===== src/rtl/sa_pe_pkg.sv =====
// rtl/sa_pe_pkg.sv - shared types and constants for the PE partial-sum path
package sa_pe_pkg;

   localparam int PSUM_W    = 16;
   localparam int MAC_CNT_W = 8;

   typedef logic [PSUM_W-1:0] psum_t;

   typedef enum logic {
      SHD_EMPTY = 1'b0,
      SHD_FULL  = 1'b1
   } shd_state_e;

   function automatic int unsigned cnt_sat_val(input int w);
      return (32'd1 << w) - 32'd1;
   endfunction

   localparam int unsigned MAC_CNT_SAT = cnt_sat_val(MAC_CNT_W);

endpackage


===== src/rtl/sa_psum_shadow.sv =====
// rtl/sa_psum_shadow.sv - shadow psum register with drain FSM, overwrite flag and scan path
module sa_psum_shadow
   import sa_pe_pkg::*;
#(
   parameter int OC_W = PSUM_W
) (
   input  logic            i_clk,
   input  logic            i_rst,
   input  logic            i_swap_ld,
   input  logic [OC_W-1:0] i_swap_val,
   input  logic            i_shift,
   input  logic [OC_W-1:0] i_scan_in,
   output logic [OC_W-1:0] o_scan_out,
   output logic            o_shd_valid,
   output logic            o_ovr
);

   shd_state_e      state_q, state_d;
   logic [OC_W-1:0] shd_q;
   logic            ovr_q;
   logic            ovr_set;

   always_ff @(posedge i_clk) begin
      if (i_rst) begin
         state_q <= SHD_EMPTY;
      end else begin
         state_q <= state_d;
      end
   end

   // A swap always takes the shadow, even when a shift drains it in the same cycle.
   always_comb begin
      state_d = state_q;
      ovr_set = 1'b0;
      if (i_swap_ld) begin
         state_d = SHD_FULL;
         ovr_set = (state_q == SHD_FULL) && !i_shift;
      end else if (i_shift) begin
         state_d = SHD_EMPTY;
      end
   end

   always_ff @(posedge i_clk) begin
      if (i_rst) begin
         shd_q <= '0;
         ovr_q <= 1'b0;
      end else begin
         if (i_swap_ld) begin
            shd_q <= i_swap_val;
         end else if (i_shift) begin
            shd_q <= i_scan_in;
         end
         if (ovr_set) begin
            ovr_q <= 1'b1;
         end
      end
   end

   assign o_scan_out  = shd_q;
   assign o_shd_valid = (state_q == SHD_FULL);
   assign o_ovr       = ovr_q;

endmodule


===== src/rtl/sa_psum_accum.sv =====
// rtl/sa_psum_accum.sv - PE partial-sum accumulator with context swap into a drainable shadow
module sa_psum_accum
   import sa_pe_pkg::*;
#(
   parameter int OC_W  = PSUM_W,
   parameter int CNT_W = MAC_CNT_W
) (
   input  logic             i_clk,
   input  logic             i_rst,
   input  logic [OC_W-1:0]  i_sum,
   output logic [OC_W-1:0]  o_c,
   input  logic             i_pipe_en,
   input  logic             i_acc_en,
   input  logic             i_swap,
   input  logic             i_preload,
   input  logic [OC_W-1:0]  i_preload_val,
   input  logic             i_shift,
   input  logic [OC_W-1:0]  i_scan_in,
   output logic [OC_W-1:0]  o_scan_out,
   output logic             o_shd_valid,
   output logic [CNT_W-1:0] o_mac_cnt,
   output logic             o_ovr
);

   localparam logic [CNT_W-1:0] CNT_MAX = CNT_W'(cnt_sat_val(CNT_W));

   logic [OC_W-1:0]  acc_q;
   logic [CNT_W-1:0] cnt_q;
   logic             swap_ld;
   logic [OC_W-1:0]  swap_val;

   assign swap_ld  = i_pipe_en && i_swap;
   // The product arriving with the swap still belongs to the finishing context.
   assign swap_val = i_acc_en ? i_sum : acc_q;

   always_ff @(posedge i_clk) begin
      if (i_rst) begin
         acc_q <= '0;
         cnt_q <= '0;
      end else if (i_pipe_en) begin
         if (i_swap) begin
            acc_q <= i_preload ? i_preload_val : '0;
            cnt_q <= '0;
         end else if (i_acc_en) begin
            acc_q <= i_sum;
            if (cnt_q != CNT_MAX) begin
               cnt_q <= cnt_q + 1'b1;
            end
         end
      end
   end

   sa_psum_shadow #(
      .OC_W (OC_W)
   ) u_shadow (
      .i_clk       (i_clk),
      .i_rst       (i_rst),
      .i_swap_ld   (swap_ld),
      .i_swap_val  (swap_val),
      .i_shift     (i_shift),
      .i_scan_in   (i_scan_in),
      .o_scan_out  (o_scan_out),
      .o_shd_valid (o_shd_valid),
      .o_ovr       (o_ovr)
   );

   assign o_c       = acc_q;
   assign o_mac_cnt = cnt_q;

endmodule


===== config.mk =====
export PLATFORM = asap7
export DESIGN_NAME = sa_psum_accum
export DESIGN_NICKNAME = d
export VERILOG_FILES = /design/src/rtl/sa_pe_pkg.sv /design/src/rtl/sa_psum_shadow.sv /design/src/rtl/sa_psum_accum.sv
export SDC_FILE = /design/constraint.sdc
export NUM_CORES = 1
export LEC_CHECK = 0
export BUFFER_PORTS_ARGS = -buffer_cell BUFx2_ASAP7_75t_R
export CELL_PAD_IN_SITES_DETAIL_PLACEMENT = 0
export CELL_PAD_IN_SITES_GLOBAL_PLACEMENT = 2
export CORE_MARGIN = 1
export CORE_UTILIZATION = 31
export CORNER = TC
export CTS_BUF_LIST = BUFx4_ASAP7_75t_R BUFx8_ASAP7_75t_R BUFx16f_ASAP7_75t_R
export CTS_CLUSTER_DIAMETER = 25
export DETAILED_ROUTE_END_ITERATION = 10
export PLACE_DENSITY = 0.85
export SKIP_LAST_GASP = 1
export SYNTH_ARGS = -nofsm -noshare
export SYNTH_HDL_FRONTEND = slang
export SYNTH_HIERARCHICAL = 1
export SYNTH_MINIMUM_KEEP_SIZE = 0
export SYNTH_SLANG_ARGS = --single-unit

===== constraint.sdc =====
# times in ps, capacitances in fF
create_clock -name i_clk -period 260 [get_ports i_clk]
set_input_delay 26 -clock i_clk [delete_from_list [all_inputs] [get_ports i_clk]]
set_output_delay 26 -clock i_clk [all_outputs]
set_load 2 [all_outputs]

### Word level (Yosys, flattened, before mapping)

Index checks and enable logic that the tools add are counted.

| word-level totals | value |
|---|---|
| bits in registers | 42 |
| input bits | 55 |
| output and inout port bits | 42 |
| logic and storage cells | 25 |

| cells by class | value |
|---|---|
| add/sub/neg operators | 1 |
| equal/unequal tests | 1 |
| multiplexer cells | 11 |
| reductions and logical operators | 7 |

Operators by type and width:

| kind | number |
|---|---|
| 16-bit two-way mux | 5 |
| 8-bit two-way mux | 3 |
| 8-bit by 1-bit adder with 8-bit output, second input constant | 1 |
| 8-bit != test, second input constant | 1 |
| 2-bit nonzero test | 3 |
| 1-bit two-way mux | 3 |
| 3-bit AND reduction | 1 |
| 1-bit logical AND | 2 |
| 1-bit logical NOT | 1 |

### Longest topological paths before layout

Gate-level depths: netlist (run 1).

| depth | value |
|---|---|
| depth after elaboration | 4 |
| gate-level depth with buffers | 7 |
| mapped depth without buffers | 4 |

### By module

Netlist (run 1), hierarchy kept.

Modules (own cells, without submodules):

| module | instances | cells each | area each (µm²) | seq. area each (µm²) |
|---|---|---|---|---|
| sa_psum_accum | 1 | 166 | 20.631 | 6.998 |
| sa_psum_shadow | 1 | 113 | 13.720 | 5.249 |

### Least setup slack after synthesis (run 1)

Ideal clock, no wire load.

| path | value |
|---|---|
| kind | flip-flop to flip-flop |
| start | register cnt_q[0] (netlist: o_mac_cnt[0]) |
| end | register cnt_q[6] (netlist: o_mac_cnt[6]) |
| library setup time | 20.5 ps |
| data arrival time | 212.4 ps |
| data required time | 239.5 ps |
| setup slack | 27.1 ps |
| stages on the path, launching flop included | 5 |
| buffers on the path | 0 |
| clock period less this slack | 232.9 ps |
| cells stage by stage | DFFHQNx1 OR4x2 OAI21x1 OR4x2 AND4x2 |

| between the ends | value |
|---|---|
| cells in the longest elaborated chain, start to end | 4 |
| elaborated cells on any way between the ends | 7 |
| those cells by class | add/sub: 1; eq/ne: 1; mux: 3; reduce/logical: 2 |

Ends and longest elaborated chain:

| what | line | text |
|---|---|---|
| start, declared | sa_psum_accum.sv:28 | `logic [CNT_W-1:0] cnt_q;` |
| start signal, assigned | sa_psum_accum.sv:47 | `cnt_q <= cnt_q + 1'b1;` |
| 8-bit by 1-bit adder with 8-bit output | sa_psum_accum.sv:47 |  |
| 8-bit two-way mux | sa_psum_accum.sv:46 | `if (cnt_q != CNT_MAX) begin` |
| 8-bit two-way mux | sa_psum_accum.sv:44 | `end else if (i_acc_en) begin` |
| 8-bit two-way mux | sa_psum_accum.sv:41 | `if (i_swap) begin` |

Parallel ways exist; a longest one is shown, timed or not. The select of a mux whose other input is x is not followed.
A chain may end at the register's enable or synchronous reset.

### Worst setup path after layout (run 1)

| path | value |
|---|---|
| start | register cnt_q[2] (netlist: o_mac_cnt[2]) |
| end | register cnt_q[6] (netlist: o_mac_cnt[6]) |

Same word-level chain as after synthesis.

==> results of run 1 <==
==> critical path, delay by kind of cell (launching register included) <==
kind	cells	cell delay [ps]
and+or+nand+nor	3	123
DFF	1	65
AOI/OAI and AO/OA	1	35
==> state kept, by name, indices dropped and copies added (netlist names) <==
signal and cells:
o_c 16, o_mac_cnt 8, u_shadow/o_ovr 1, u_shadow/o_shd_valid 1, u_shadow/o_scan_out 16
==> synthesized netlist by cell type, drive strengths merged (2+ instances only) <==
| cell | instances |
|---|---|
| OR5 | 2 |
| BUF | 19 |
| INV | 49 |
| AOI21 | 2 |
| OA21 | 5 |
| OR3 | 18 |
| OR4 | 4 |
| AOI211 | 2 |
| DFFHQN | 42 |
| NOR2 | 36 |
| AND2 | 20 |
| OAI21 | 2 |
| AND3 | 4 |
| AO21 | 18 |
| OA211 | 35 |
| AND4 | 4 |
| AO221 | 16 |
==> metal layers <==
layer | routed length, um | part of all wire
M6 | 0 | 0
M5 | 50 | 0.058
M3 | 369 | 0.43
M2 | 342 | 0.39
M7 | 0 | 0
M4 | 105 | 0.12
==> logic make-up (layout without fill, tap and decap cells) <==
group | Yosys count | after routing | synth area share
AOI/OAI and AO/OA | 80 | 80 | 0.2780
DFF | 42 | 42 | 0.3565
and+or+nand+nor | 89 | 89 | 0.2381
buffers and inverters | 68 | 165 | 0.1273
==> power by group through the flow <==
stage	registers (W)	logic [W]	clock network (W)
after floorplan	0.000218	0.0000753	0
final	0.000210	0.000105	0.000117
after CTS	0.000211	0.000106	0.000119
after global routing	0.000211	0.000111	0.000124
after detailed placement	0.000218	0.000105	0
after global placement	0.000218	0.000105	0
==> path summary, 6_finish.rpt <==
check	from	end	slack, ps
max	o_mac_cnt[2]$_SDFFE_PP0P_	o_mac_cnt[6]$_SDFFE_PP0P_	24
min	i_rst	o_mac_cnt[4]$_SDFFE_PP0P_	2
max reg2reg	o_mac_cnt[2]$_SDFFE_PP0P_	o_mac_cnt[6]$_SDFFE_PP0P_	24
min reg2reg	o_mac_cnt[7]$_SDFFE_PP0P_	o_mac_cnt[7]$_SDFFE_PP0P_	67
==> layout make-up <==
cell class	instances	area, um2	share of cell area
Multi-Input combinational cell	169	17.73	0.4093
Sequential cell	42	12.25	0.2827
Timing Repair Buffer	108	8.150	0.1882
Tap cell	76	2.216	0.05116
Inverter	49	2.143	0.04948
Clock buffer	6	0.6853	0.01582
Clock inverter	2	0.1458	0.003366
==> per-stage QoR <==
| stage | power (W) | hold WS, ps | setup slack, ps | std cells | utilization |
|---|---|---|---|---|---|
| 6_report | 0.0004325 | 1.674 | 23.78 | 452 | 0.4030 |
| 3_3_place_gp | 0.0003237 | 51.26 | 18.52 | 443 | 0.3946 |
| 4_1_cts | 0.0004361 | 2.071 | 24.62 | 452 | 0.4030 |
| 3_5_place_dp | 0.0003238 | 51.18 | 16.24 | 443 | 0.3946 |
| 5_1_grt | 0.0004460 | 2.023 | 18.26 | 452 | 0.4030 |
| 2_1_floorplan | 0.0002931 | 38.35 | 27.08 | 279 | - |
==> what timing repair did <==
action	CTS	global route
hold buffers	1	0
hold endpoints to repair	3	0
resized for setup	0	0
==> results.md, run 1 <==
* Status: completed
* Cell mode on critical path: OR4x2
* Max Cap Viol at 0
* YS warnings at 33
* Period utilization at 0.9086
* Nets@finish at 430
* Setup Buffers After CTS at 0
* Port buffer count at 96
* Initial detailed-routing violation count at 56
* CTS root buf: BUFx4
* Share of layout cells above drive strength 1 at 0.5186
* Via density at approximately 6.4
* Worst-Margin Slew at approximately 110 ps
* Gr busiest metal: M2
* Hold path depth at 3
* First-pass GRT wire length at about 1.3 mm
* HP Class: in2reg
* RSZ-0062 raised after global routing: no
* Fin. Hold Viols at 0
* Vias in the first global route at approximately 2800
* GPL Wtd Cong at 0.5354
* Top FF cell, synth: DFFHQNx1
* Largest net degree at the start of global routing at 20
* Static leakage at 36.88 nW
* Grt M2 use at 0.1557
* Most frequent cells in the layout: 97 x BUFx2, 49 x INVx1, 42 x DFFHQNx1
* Kind of critical path: reg2reg
* Netlist Area Pre-Place at ~34 um2
* # DRC at 0
* Post-route cell area at approximately 43 um2
* Switch share at 0.2822
* FFs w/ async S/R, synth at 0
* Final ANT Viol Nets at 0
* Seq/Total Area, Yosys at 0.3565
* Cell variety after synth at 25
* P per Cell Area at around 10000 nW/um2
* Synth area leader: DFFHQNx1
* Headroom to the max-slew limit at 0.6417
* Critical path peak fanout at 7
* CP max stage delay at ~65 ps
* Synthesized Nets at around 330
* Area post-placement at between 40 and 50 um2
* Area share of the largest cell type after synthesis at 0.3565
* Grt ovf at 0
* Share of total power in combinational logic at 0.243
* Crit path launch type: flip-flop
* Max VDD drop at approximately 2.9 mV
* Clock network power share at 0.270
* Crit end category: flip-flop
* Filler cells at slightly below 600
* Ranking of synthesized cells by area: DFFHQNx1 36%, OA211x2 12%, NOR2x1 9.2%, AO221x1 6.8%, INVx1 6.2%
* Area Growth Syn to Fin at 26.11%
* Total CTS buffers at 5
* TNS Setup at 0 ps
* Final setup fails at 0
* GR M3 Demand/Resource at 0.1203
* DR vias at approximately 2900
* GR Util M4 at 0.02604
* Worst path slowest cell: DFFHQNx1
* TritonCTS Sinks at 42
* Mean Syn Cell Area at ~0.12 um2
* Wire per inst at around 1.9 um
* Post-DP HPWL at roughly 670 um
* Clock transition at path regs at around 25 ps
* N_diodes at 0
* Total die area at about 160 um2
* Switching power at 0.0001220 W
* Critical Path, Cell by Cell: OR4x2 -> OAI21x1 -> OR4x2 -> AND4x2
* Tmin final at 236.2 ps
* First-pass DRT Iterations at 4
* Die Wd at about 13 um
* F_max at 4233 MHz
* Int Pwr at just over 0.0003 W
* All-Layer GR Usage at 0.06619
* Most common cell after layout, fill and taps aside: BUFx2
* Seq cells post-synth at 42
* Row cnt at 38
* CTS tree: done
* Initial Utilization at 0.3196
* Clock Path Buffers at 2
* Cells after Synth at ~280
* Seq pwr share at 0.487
* Slew Viols, Final at 0
* Core Region at about 110 um2
* # H-tree levels at 2
* Clock latency on the worst-skew pair at 57 ps
* Clk_skew at roughly 2.9 ps
* Post-Route WL at 866 um
* Reg2Reg Depth at 4
* I/O pins at 97
* Die Span Y at approximately 13 um
* Worst endpoint required time at 305 ps
* CP arrival at around 280 ps
Power figures use the tool's default switching activity.
==> inputs of run 2 (changes only) <==
--- a/config.mk
+++ b/config.mk
@@ -8,6 +8,7 @@
 export BUFFER_PORTS_ARGS = -buffer_cell BUFx2_ASAP7_75t_R
 export CELL_PAD_IN_SITES_DETAIL_PLACEMENT = 0
 export CELL_PAD_IN_SITES_GLOBAL_PLACEMENT = 2
+export CORE_ASPECT_RATIO = 2
 export CORE_MARGIN = 1
 export CORE_UTILIZATION = 31
 export CORNER = TC
==> results.md, run 2 (same netlist as run 1, synthesis figures left out) <==
* Die Span Y at 16.89 um (was 12.53 um)
* Most frequent cells in the layout: 97 x BUFx2, 49 x INVx1, 42 x DFFHQNx1 (unchanged)
* # DRC at 0 (unchanged)
* Grt ovf at 0 (unchanged)
* Final core utilization at 0.4100 (was 0.4030)
* Kind of critical path: reg2reg (unchanged)
* Critical path peak fanout at 7 (unchanged)
* Slew Viols, Final at 0 (unchanged)
* Initial Utilization at 0.3185 (was 0.3196)
* Inst Count DP at 475 (was 443)
* CTS root buf: BUFx4 (unchanged)
* Critical Path, Cell by Cell: OR4x2 -> OAI21x1 -> OR4x2 -> AND4x2 (unchanged)
* Via density at 5.998 (was 6.381)
* Share of layout cells above drive strength 1 at 0.5160 (was 0.5186)
* Reg area at 12.25 um2 (unchanged)
* TritonCTS Sinks at 42 (unchanged)
* CP delay by family, top: simple AND/OR/NAND/NOR gates (unchanged)
* Clock latency on the worst-skew pair at 57 ps (about the same)
* Total CTS buffers at 5 (unchanged)
* CP max stage delay at 63 ps (was 65 ps)
* Largest net degree at the start of global routing at 31 (was 20)
* Total die area at 159.5 um2 (was 156.9 um2)
* Crit end category: flip-flop (unchanged)
* Port buffer count at 96 (unchanged)
* Die Wd at 9.443 um (was 12.53 um)
* Clock Path Buffers at 2 (unchanged)
* CP arrival at 279 ps (was 281 ps)
* Filler cells at 629 (was 580)
* Non-Filler Instances at 482 (was 452)
* TNS Setup at 0 ps (unchanged)
* F_max at 4309 MHz (was 4233 MHz)
* Status: completed (unchanged)
* Cell mode on critical path: OR4x2 (unchanged)
* Max Cap Viol at 0 (unchanged)
* Row cnt at 54 (was 38)
* Hold_ws at 3.224 ps (was 1.674 ps)
* Worst slack, placed at 25.88 ps (was 16.24 ps)
* # H-tree levels at 2 (unchanged)
* Tmin final at 232.1 ps (was 236.2 ps)
* Most common cell after layout, fill and taps aside: BUFx2 (unchanged)
* Fin. Hold Viols at 0 (unchanged)
* Wire length on M3 at 472 um (was 369 um)
* CTS tree: done (unchanged)
* Worst endpoint required time at 307 ps (was 305 ps)
* Routed M4 length at 72 um (was 105 um)
* Nets@finish at 430 (unchanged)
* Static leakage at 37.04 nW (was 36.88 nW)
* HP Class: in2reg (unchanged)
* Worst path slowest cell: DFFHQNx1 (unchanged)
* All-Layer GR Usage at 0.06840 (was 0.06619)
* Final setup fails at 0 (unchanged)
* Vias in the first global route at 2880 (was 2776)
* Wl on M2 at 276 um (was 342 um)
* Clk_skew at 3.008 ps (was 2.906 ps)
* Clock transition at path regs at 23 ps (was 25 ps)
* Headroom to the max-slew limit at 0.6723 (was 0.6417)
* Area Growth Syn to Fin at 28.74% (was 26.11%)
* Worst setup margin at 27.93 ps (was 23.78 ps)
* Worst-Margin Slew at 104.9 ps (was 114.7 ps)
* DR vias at 2891 (was 2884)
* N_diodes at 0 (unchanged)
* Wire per inst at 1.830 um (was 1.916 um)
* Post-Route WL at 882 um (was 866 um)
* Max VDD drop at 2.523 mV (was 2.875 mV)
* Crit path launch type: flip-flop (unchanged)
* Initial detailed-routing violation count at 69 (was 56)
* Final ANT Viol Nets at 0 (unchanged)
* First-pass DRT Iterations at 4 (unchanged)
* Core Region at 107.9 um2 (was 107.5 um2)
* P per Cell Area at 9560 nW/um2 (was 9984 nW/um2)
* RSZ-0062 raised after global routing: no (unchanged)
* Setup Buffers After CTS at 0 (unchanged)
* Post-DP HPWL at 729.8 um (was 672.2 um)
* I/O pins at 97 (unchanged)
* Crit path buffers/inverters at 0 (unchanged)
* GPL Wtd Cong at 0.5262 (was 0.5354)
* Multi-input gate area at 17.73 um2 (unchanged)
* Period utilization at 0.8926 (was 0.9086)
* First-pass GRT wire length at 1.353 mm (was 1.317 mm)
## run 2: metrics by stage
step                cell area (um2)   power, W
finish                        44.22  0.0004228
global route                  44.22  0.0004345
floorplan                     34.35  0.0002931
global placement              43.46  0.0003237
CTS                           44.22  0.0004254
detailed placement            43.46  0.0003244
## run 2: final cells by class
class,count,share of cell area
multi-input cells,169,0.4009
flip-flops and latches,42,0.2770
repair buffers,108,0.1869
well taps,108,0.07122
inverters,49,0.04847
clock buffers,6,0.01550
## run 2: power breakdown
part	total, W	switching [W]	leakage, nW	internal [W]
combinational	0.000105	0.0000485	26.8	0.0000569
clock	0.000107	0.0000588	0.836	0.0000479
sequential	0.000211	0.00000780	9.44	0.000203
## run 2: final timing paths
kind | start | to | slack [ps] | cells past startpoint
setup reg to reg | o_mac_cnt[2]$_SDFFE_PP0P_ | o_mac_cnt[6]$_SDFFE_PP0P_ | 28 | 4
hold reg to reg | o_mac_cnt[7]$_SDFFE_PP0P_ | o_mac_cnt[7]$_SDFFE_PP0P_ | 65 | 1
hold / removal | i_rst | o_mac_cnt[2]$_SDFFE_PP0P_ | 3 | 3
setup / recovery | o_mac_cnt[2]$_SDFFE_PP0P_ | o_mac_cnt[6]$_SDFFE_PP0P_ | 28 | 4
## run 2: repair_timing
item	in CTS	in global routing
gates resized for setup	0	0
setup endpoints to repair	0	0
hold endpoints to repair	3	0
hold buffers	1	0
## run 2: layer usage
layer | GRT usage | vias to the layer above | part of all wire
M1 | - | 1151 | -
M2 | 0.1174 | 1492 | 0.31
M3 | 0.1548 | 186 | 0.54
M4 | 0.02383 | 60 | 0.082
M5 | 0.03451 | 2 | 0.069
M6 | 0 | 0 | 0
M7 | 0 | - | 0
## run 2: worst min-delay path, stage by stage
cell,delay (ps)
BUFx2,13
BUFx2,24
AOI21x1,11
==> inputs of run 3 (changes only) <==
--- a/config.mk
+++ b/config.mk
@@ -12,7 +12,6 @@
 export CORE_MARGIN = 1
 export CORE_UTILIZATION = 31
 export CORNER = TC
-export CTS_BUF_LIST = BUFx4_ASAP7_75t_R BUFx8_ASAP7_75t_R BUFx16f_ASAP7_75t_R
 export CTS_CLUSTER_DIAMETER = 25
 export DETAILED_ROUTE_END_ITERATION = 10
 export PLACE_DENSITY = 0.85
==> results.md, run 3 (same netlist as run 1, synthesis figures left out) <==
* Die Span Y at 16.89 um (unchanged)
* Setup Buffers After CTS at 0 (unchanged)
* Max Cap Viol at 0 (unchanged)
* Final core utilization at 0.4094 (was 0.4100)
* Filler cells at 629 (unchanged)
* Initial detailed-routing violation count at 69 (unchanged)
* Most common cell after layout, fill and taps aside: BUFx2 (unchanged)
* First-pass GRT wire length at 1.353 mm (unchanged)
* # DRC at 0 (unchanged)
* Port buffer count at 96 (unchanged)
* Post-Route WL at 882 um (unchanged)
* First-pass DRT Iterations at 4 (unchanged)
* CTS root buf: BUFx4 (unchanged)
* F_max at 4309 MHz (unchanged)
* Critical Path, Cell by Cell: OR4x2 -> OAI21x1 -> OR4x2 -> AND4x2 (unchanged)
* Worst-Margin Slew at 104.9 ps (about the same)
* Clk_skew at 3.185 ps (was 3.008 ps)
* Clock latency on the worst-skew pair at 57 ps (about the same)
* # H-tree levels at 2 (unchanged)
* Die Wd at 9.443 um (unchanged)
* I/O pins at 97 (unchanged)
* HP Class: in2reg (unchanged)
* # hold bufs at CTS at 1 (unchanged)
* Tmin final at 232.1 ps (unchanged)
* Crit end category: flip-flop (unchanged)
* Total chip power at 0.0004173 W (was 0.0004228 W)
* Headroom to the max-slew limit at 0.6723 (about the same)
* All-Layer GR Usage at 0.06840 (unchanged)
* Crit path launch type: flip-flop (unchanged)
* Post-CTS Resized at 0 (unchanged)
* Grt ovf at 0 (unchanged)
* Worst path slowest cell: DFFHQNx1 (unchanged)
* Final setup fails at 0 (unchanged)
* Area post-placement at 43.46 um2 (unchanged)
* Row cnt at 54 (unchanged)
* Initial Utilization at 0.3185 (unchanged)
* Static leakage at 36.94 nW (was 37.04 nW)
* Fin. Hold Viols at 0 (unchanged)
* Share of layout cells above drive strength 1 at 0.5160 (unchanged)
* N_diodes at 0 (unchanged)
* Nets@finish at 430 (unchanged)
* TNS Setup at 0 ps (unchanged)
* Max VDD drop at 2.181 mV (was 2.523 mV)
* Critical path peak fanout at 7 (unchanged)
* Final ANT Viol Nets at 0 (unchanged)
* Status: completed (unchanged)
* Total CTS buffers at 5 (unchanged)
* Clock Path Buffers at 2 (unchanged)
* GPL Wtd Cong at 0.5262 (unchanged)
* Cell mode on critical path: OR4x2 (unchanged)
* CP arrival at 279 ps (about the same)
* CP max stage delay at 63 ps (about the same)
* Post-route cell area at 44.16 um2 (was 44.22 um2)
* DR vias at 2891 (unchanged)
* Kind of critical path: reg2reg (unchanged)
* RSZ-0062 raised after global routing: no (unchanged)
* Wire per inst at 1.830 um (unchanged)
* Most frequent cells in the layout: 97 x BUFx2, 49 x INVx1, 42 x DFFHQNx1 (unchanged)
* Core Region at 107.9 um2 (unchanged)
* Vias in the first global route at 2880 (unchanged)
* Slew Viols, Final at 0 (unchanged)
* Via density at 5.998 (unchanged)
* Period utilization at 0.8926 (unchanged)
* Post-DP HPWL at 729.8 um (unchanged)
* P per Cell Area at 9448 nW/um2 (was 9560 nW/um2)
* Largest net degree at the start of global routing at 31 (unchanged)
* TritonCTS Sinks at 42 (unchanged)
* Total die area at 159.5 um2 (unchanged)
* Clock transition at path regs at 23 ps (about the same)
* CTS tree: done (unchanged)
* Worst endpoint required time at 307 ps (about the same)
* Area Growth Syn to Fin at 28.57% (was 28.74%)
==> run 3: final timing paths <==
check / from / to / slack, ps / cells past startpoint
setup / recovery: o_mac_cnt[2]$_SDFFE_PP0P_ / o_mac_cnt[6]$_SDFFE_PP0P_ / 28 / 4
hold / removal: i_rst / o_mac_cnt[2]$_SDFFE_PP0P_ / 3 / 3
setup reg to reg: o_mac_cnt[2]$_SDFFE_PP0P_ / o_mac_cnt[6]$_SDFFE_PP0P_ / 28 / 4
hold reg to reg: o_mac_cnt[7]$_SDFFE_PP0P_ / o_mac_cnt[7]$_SDFFE_PP0P_ / 65 / 1
==> run 3: report_power, final <==
part / total [W] / switching, W / internal [W]
Sequential: 0.000211 / 0.00000780 / 0.000203
Combinational: 0.000105 / 0.0000485 / 0.0000569
Clock: 0.000101 / 0.0000590 / 0.0000421
==> run 3: layer usage <==
metal | vias to the layer above | GRT usage | wire length (um) | share of wire
M7 | - | 0 | 0 | 0
M6 | 0 | 0 | 0 | 0
M5 | 2 | 0.03451 | 61 | 0.069
M4 | 60 | 0.02383 | 72 | 0.082
M3 | 186 | 0.1548 | 472 | 0.54
M2 | 1492 | 0.1174 | 276 | 0.31
M1 | 1151 | - | - | -
==> run 3: area by class of cell <==
type / instances / area [um2] / area share
Clock buffer: 6 / 0.6269 / 0.01420
Inverter: 49 / 2.143 / 0.04853
Multi-Input combinational cell: 169 / 17.73 / 0.4015
Sequential cell: 42 / 12.25 / 0.2773
Tap cell: 108 / 3.149 / 0.07131
Timing Repair Buffer: 108 / 8.267 / 0.1872
==> run 3: worst max-delay path: cells and delay by family (launching register included) <==
kind	cells	cell delay (ps)
AOI/OAI and AO/OA	1	34
DFF	1	63
and+or+nand+nor	3	124
==> run 3: per-stage QoR <==
step | instances | hold slack, ps | worst slack (ps)
2_1_floorplan | 279 | 38.35 | 27.08
3_3_place_gp | 475 | 50.74 | 27.26
3_5_place_dp | 475 | 50.38 | 25.88
4_1_cts | 482 | 1.119 | 29.64
5_1_grt | 482 | 1.158 | 24.82
6_report | 482 | 3.223 | 27.93
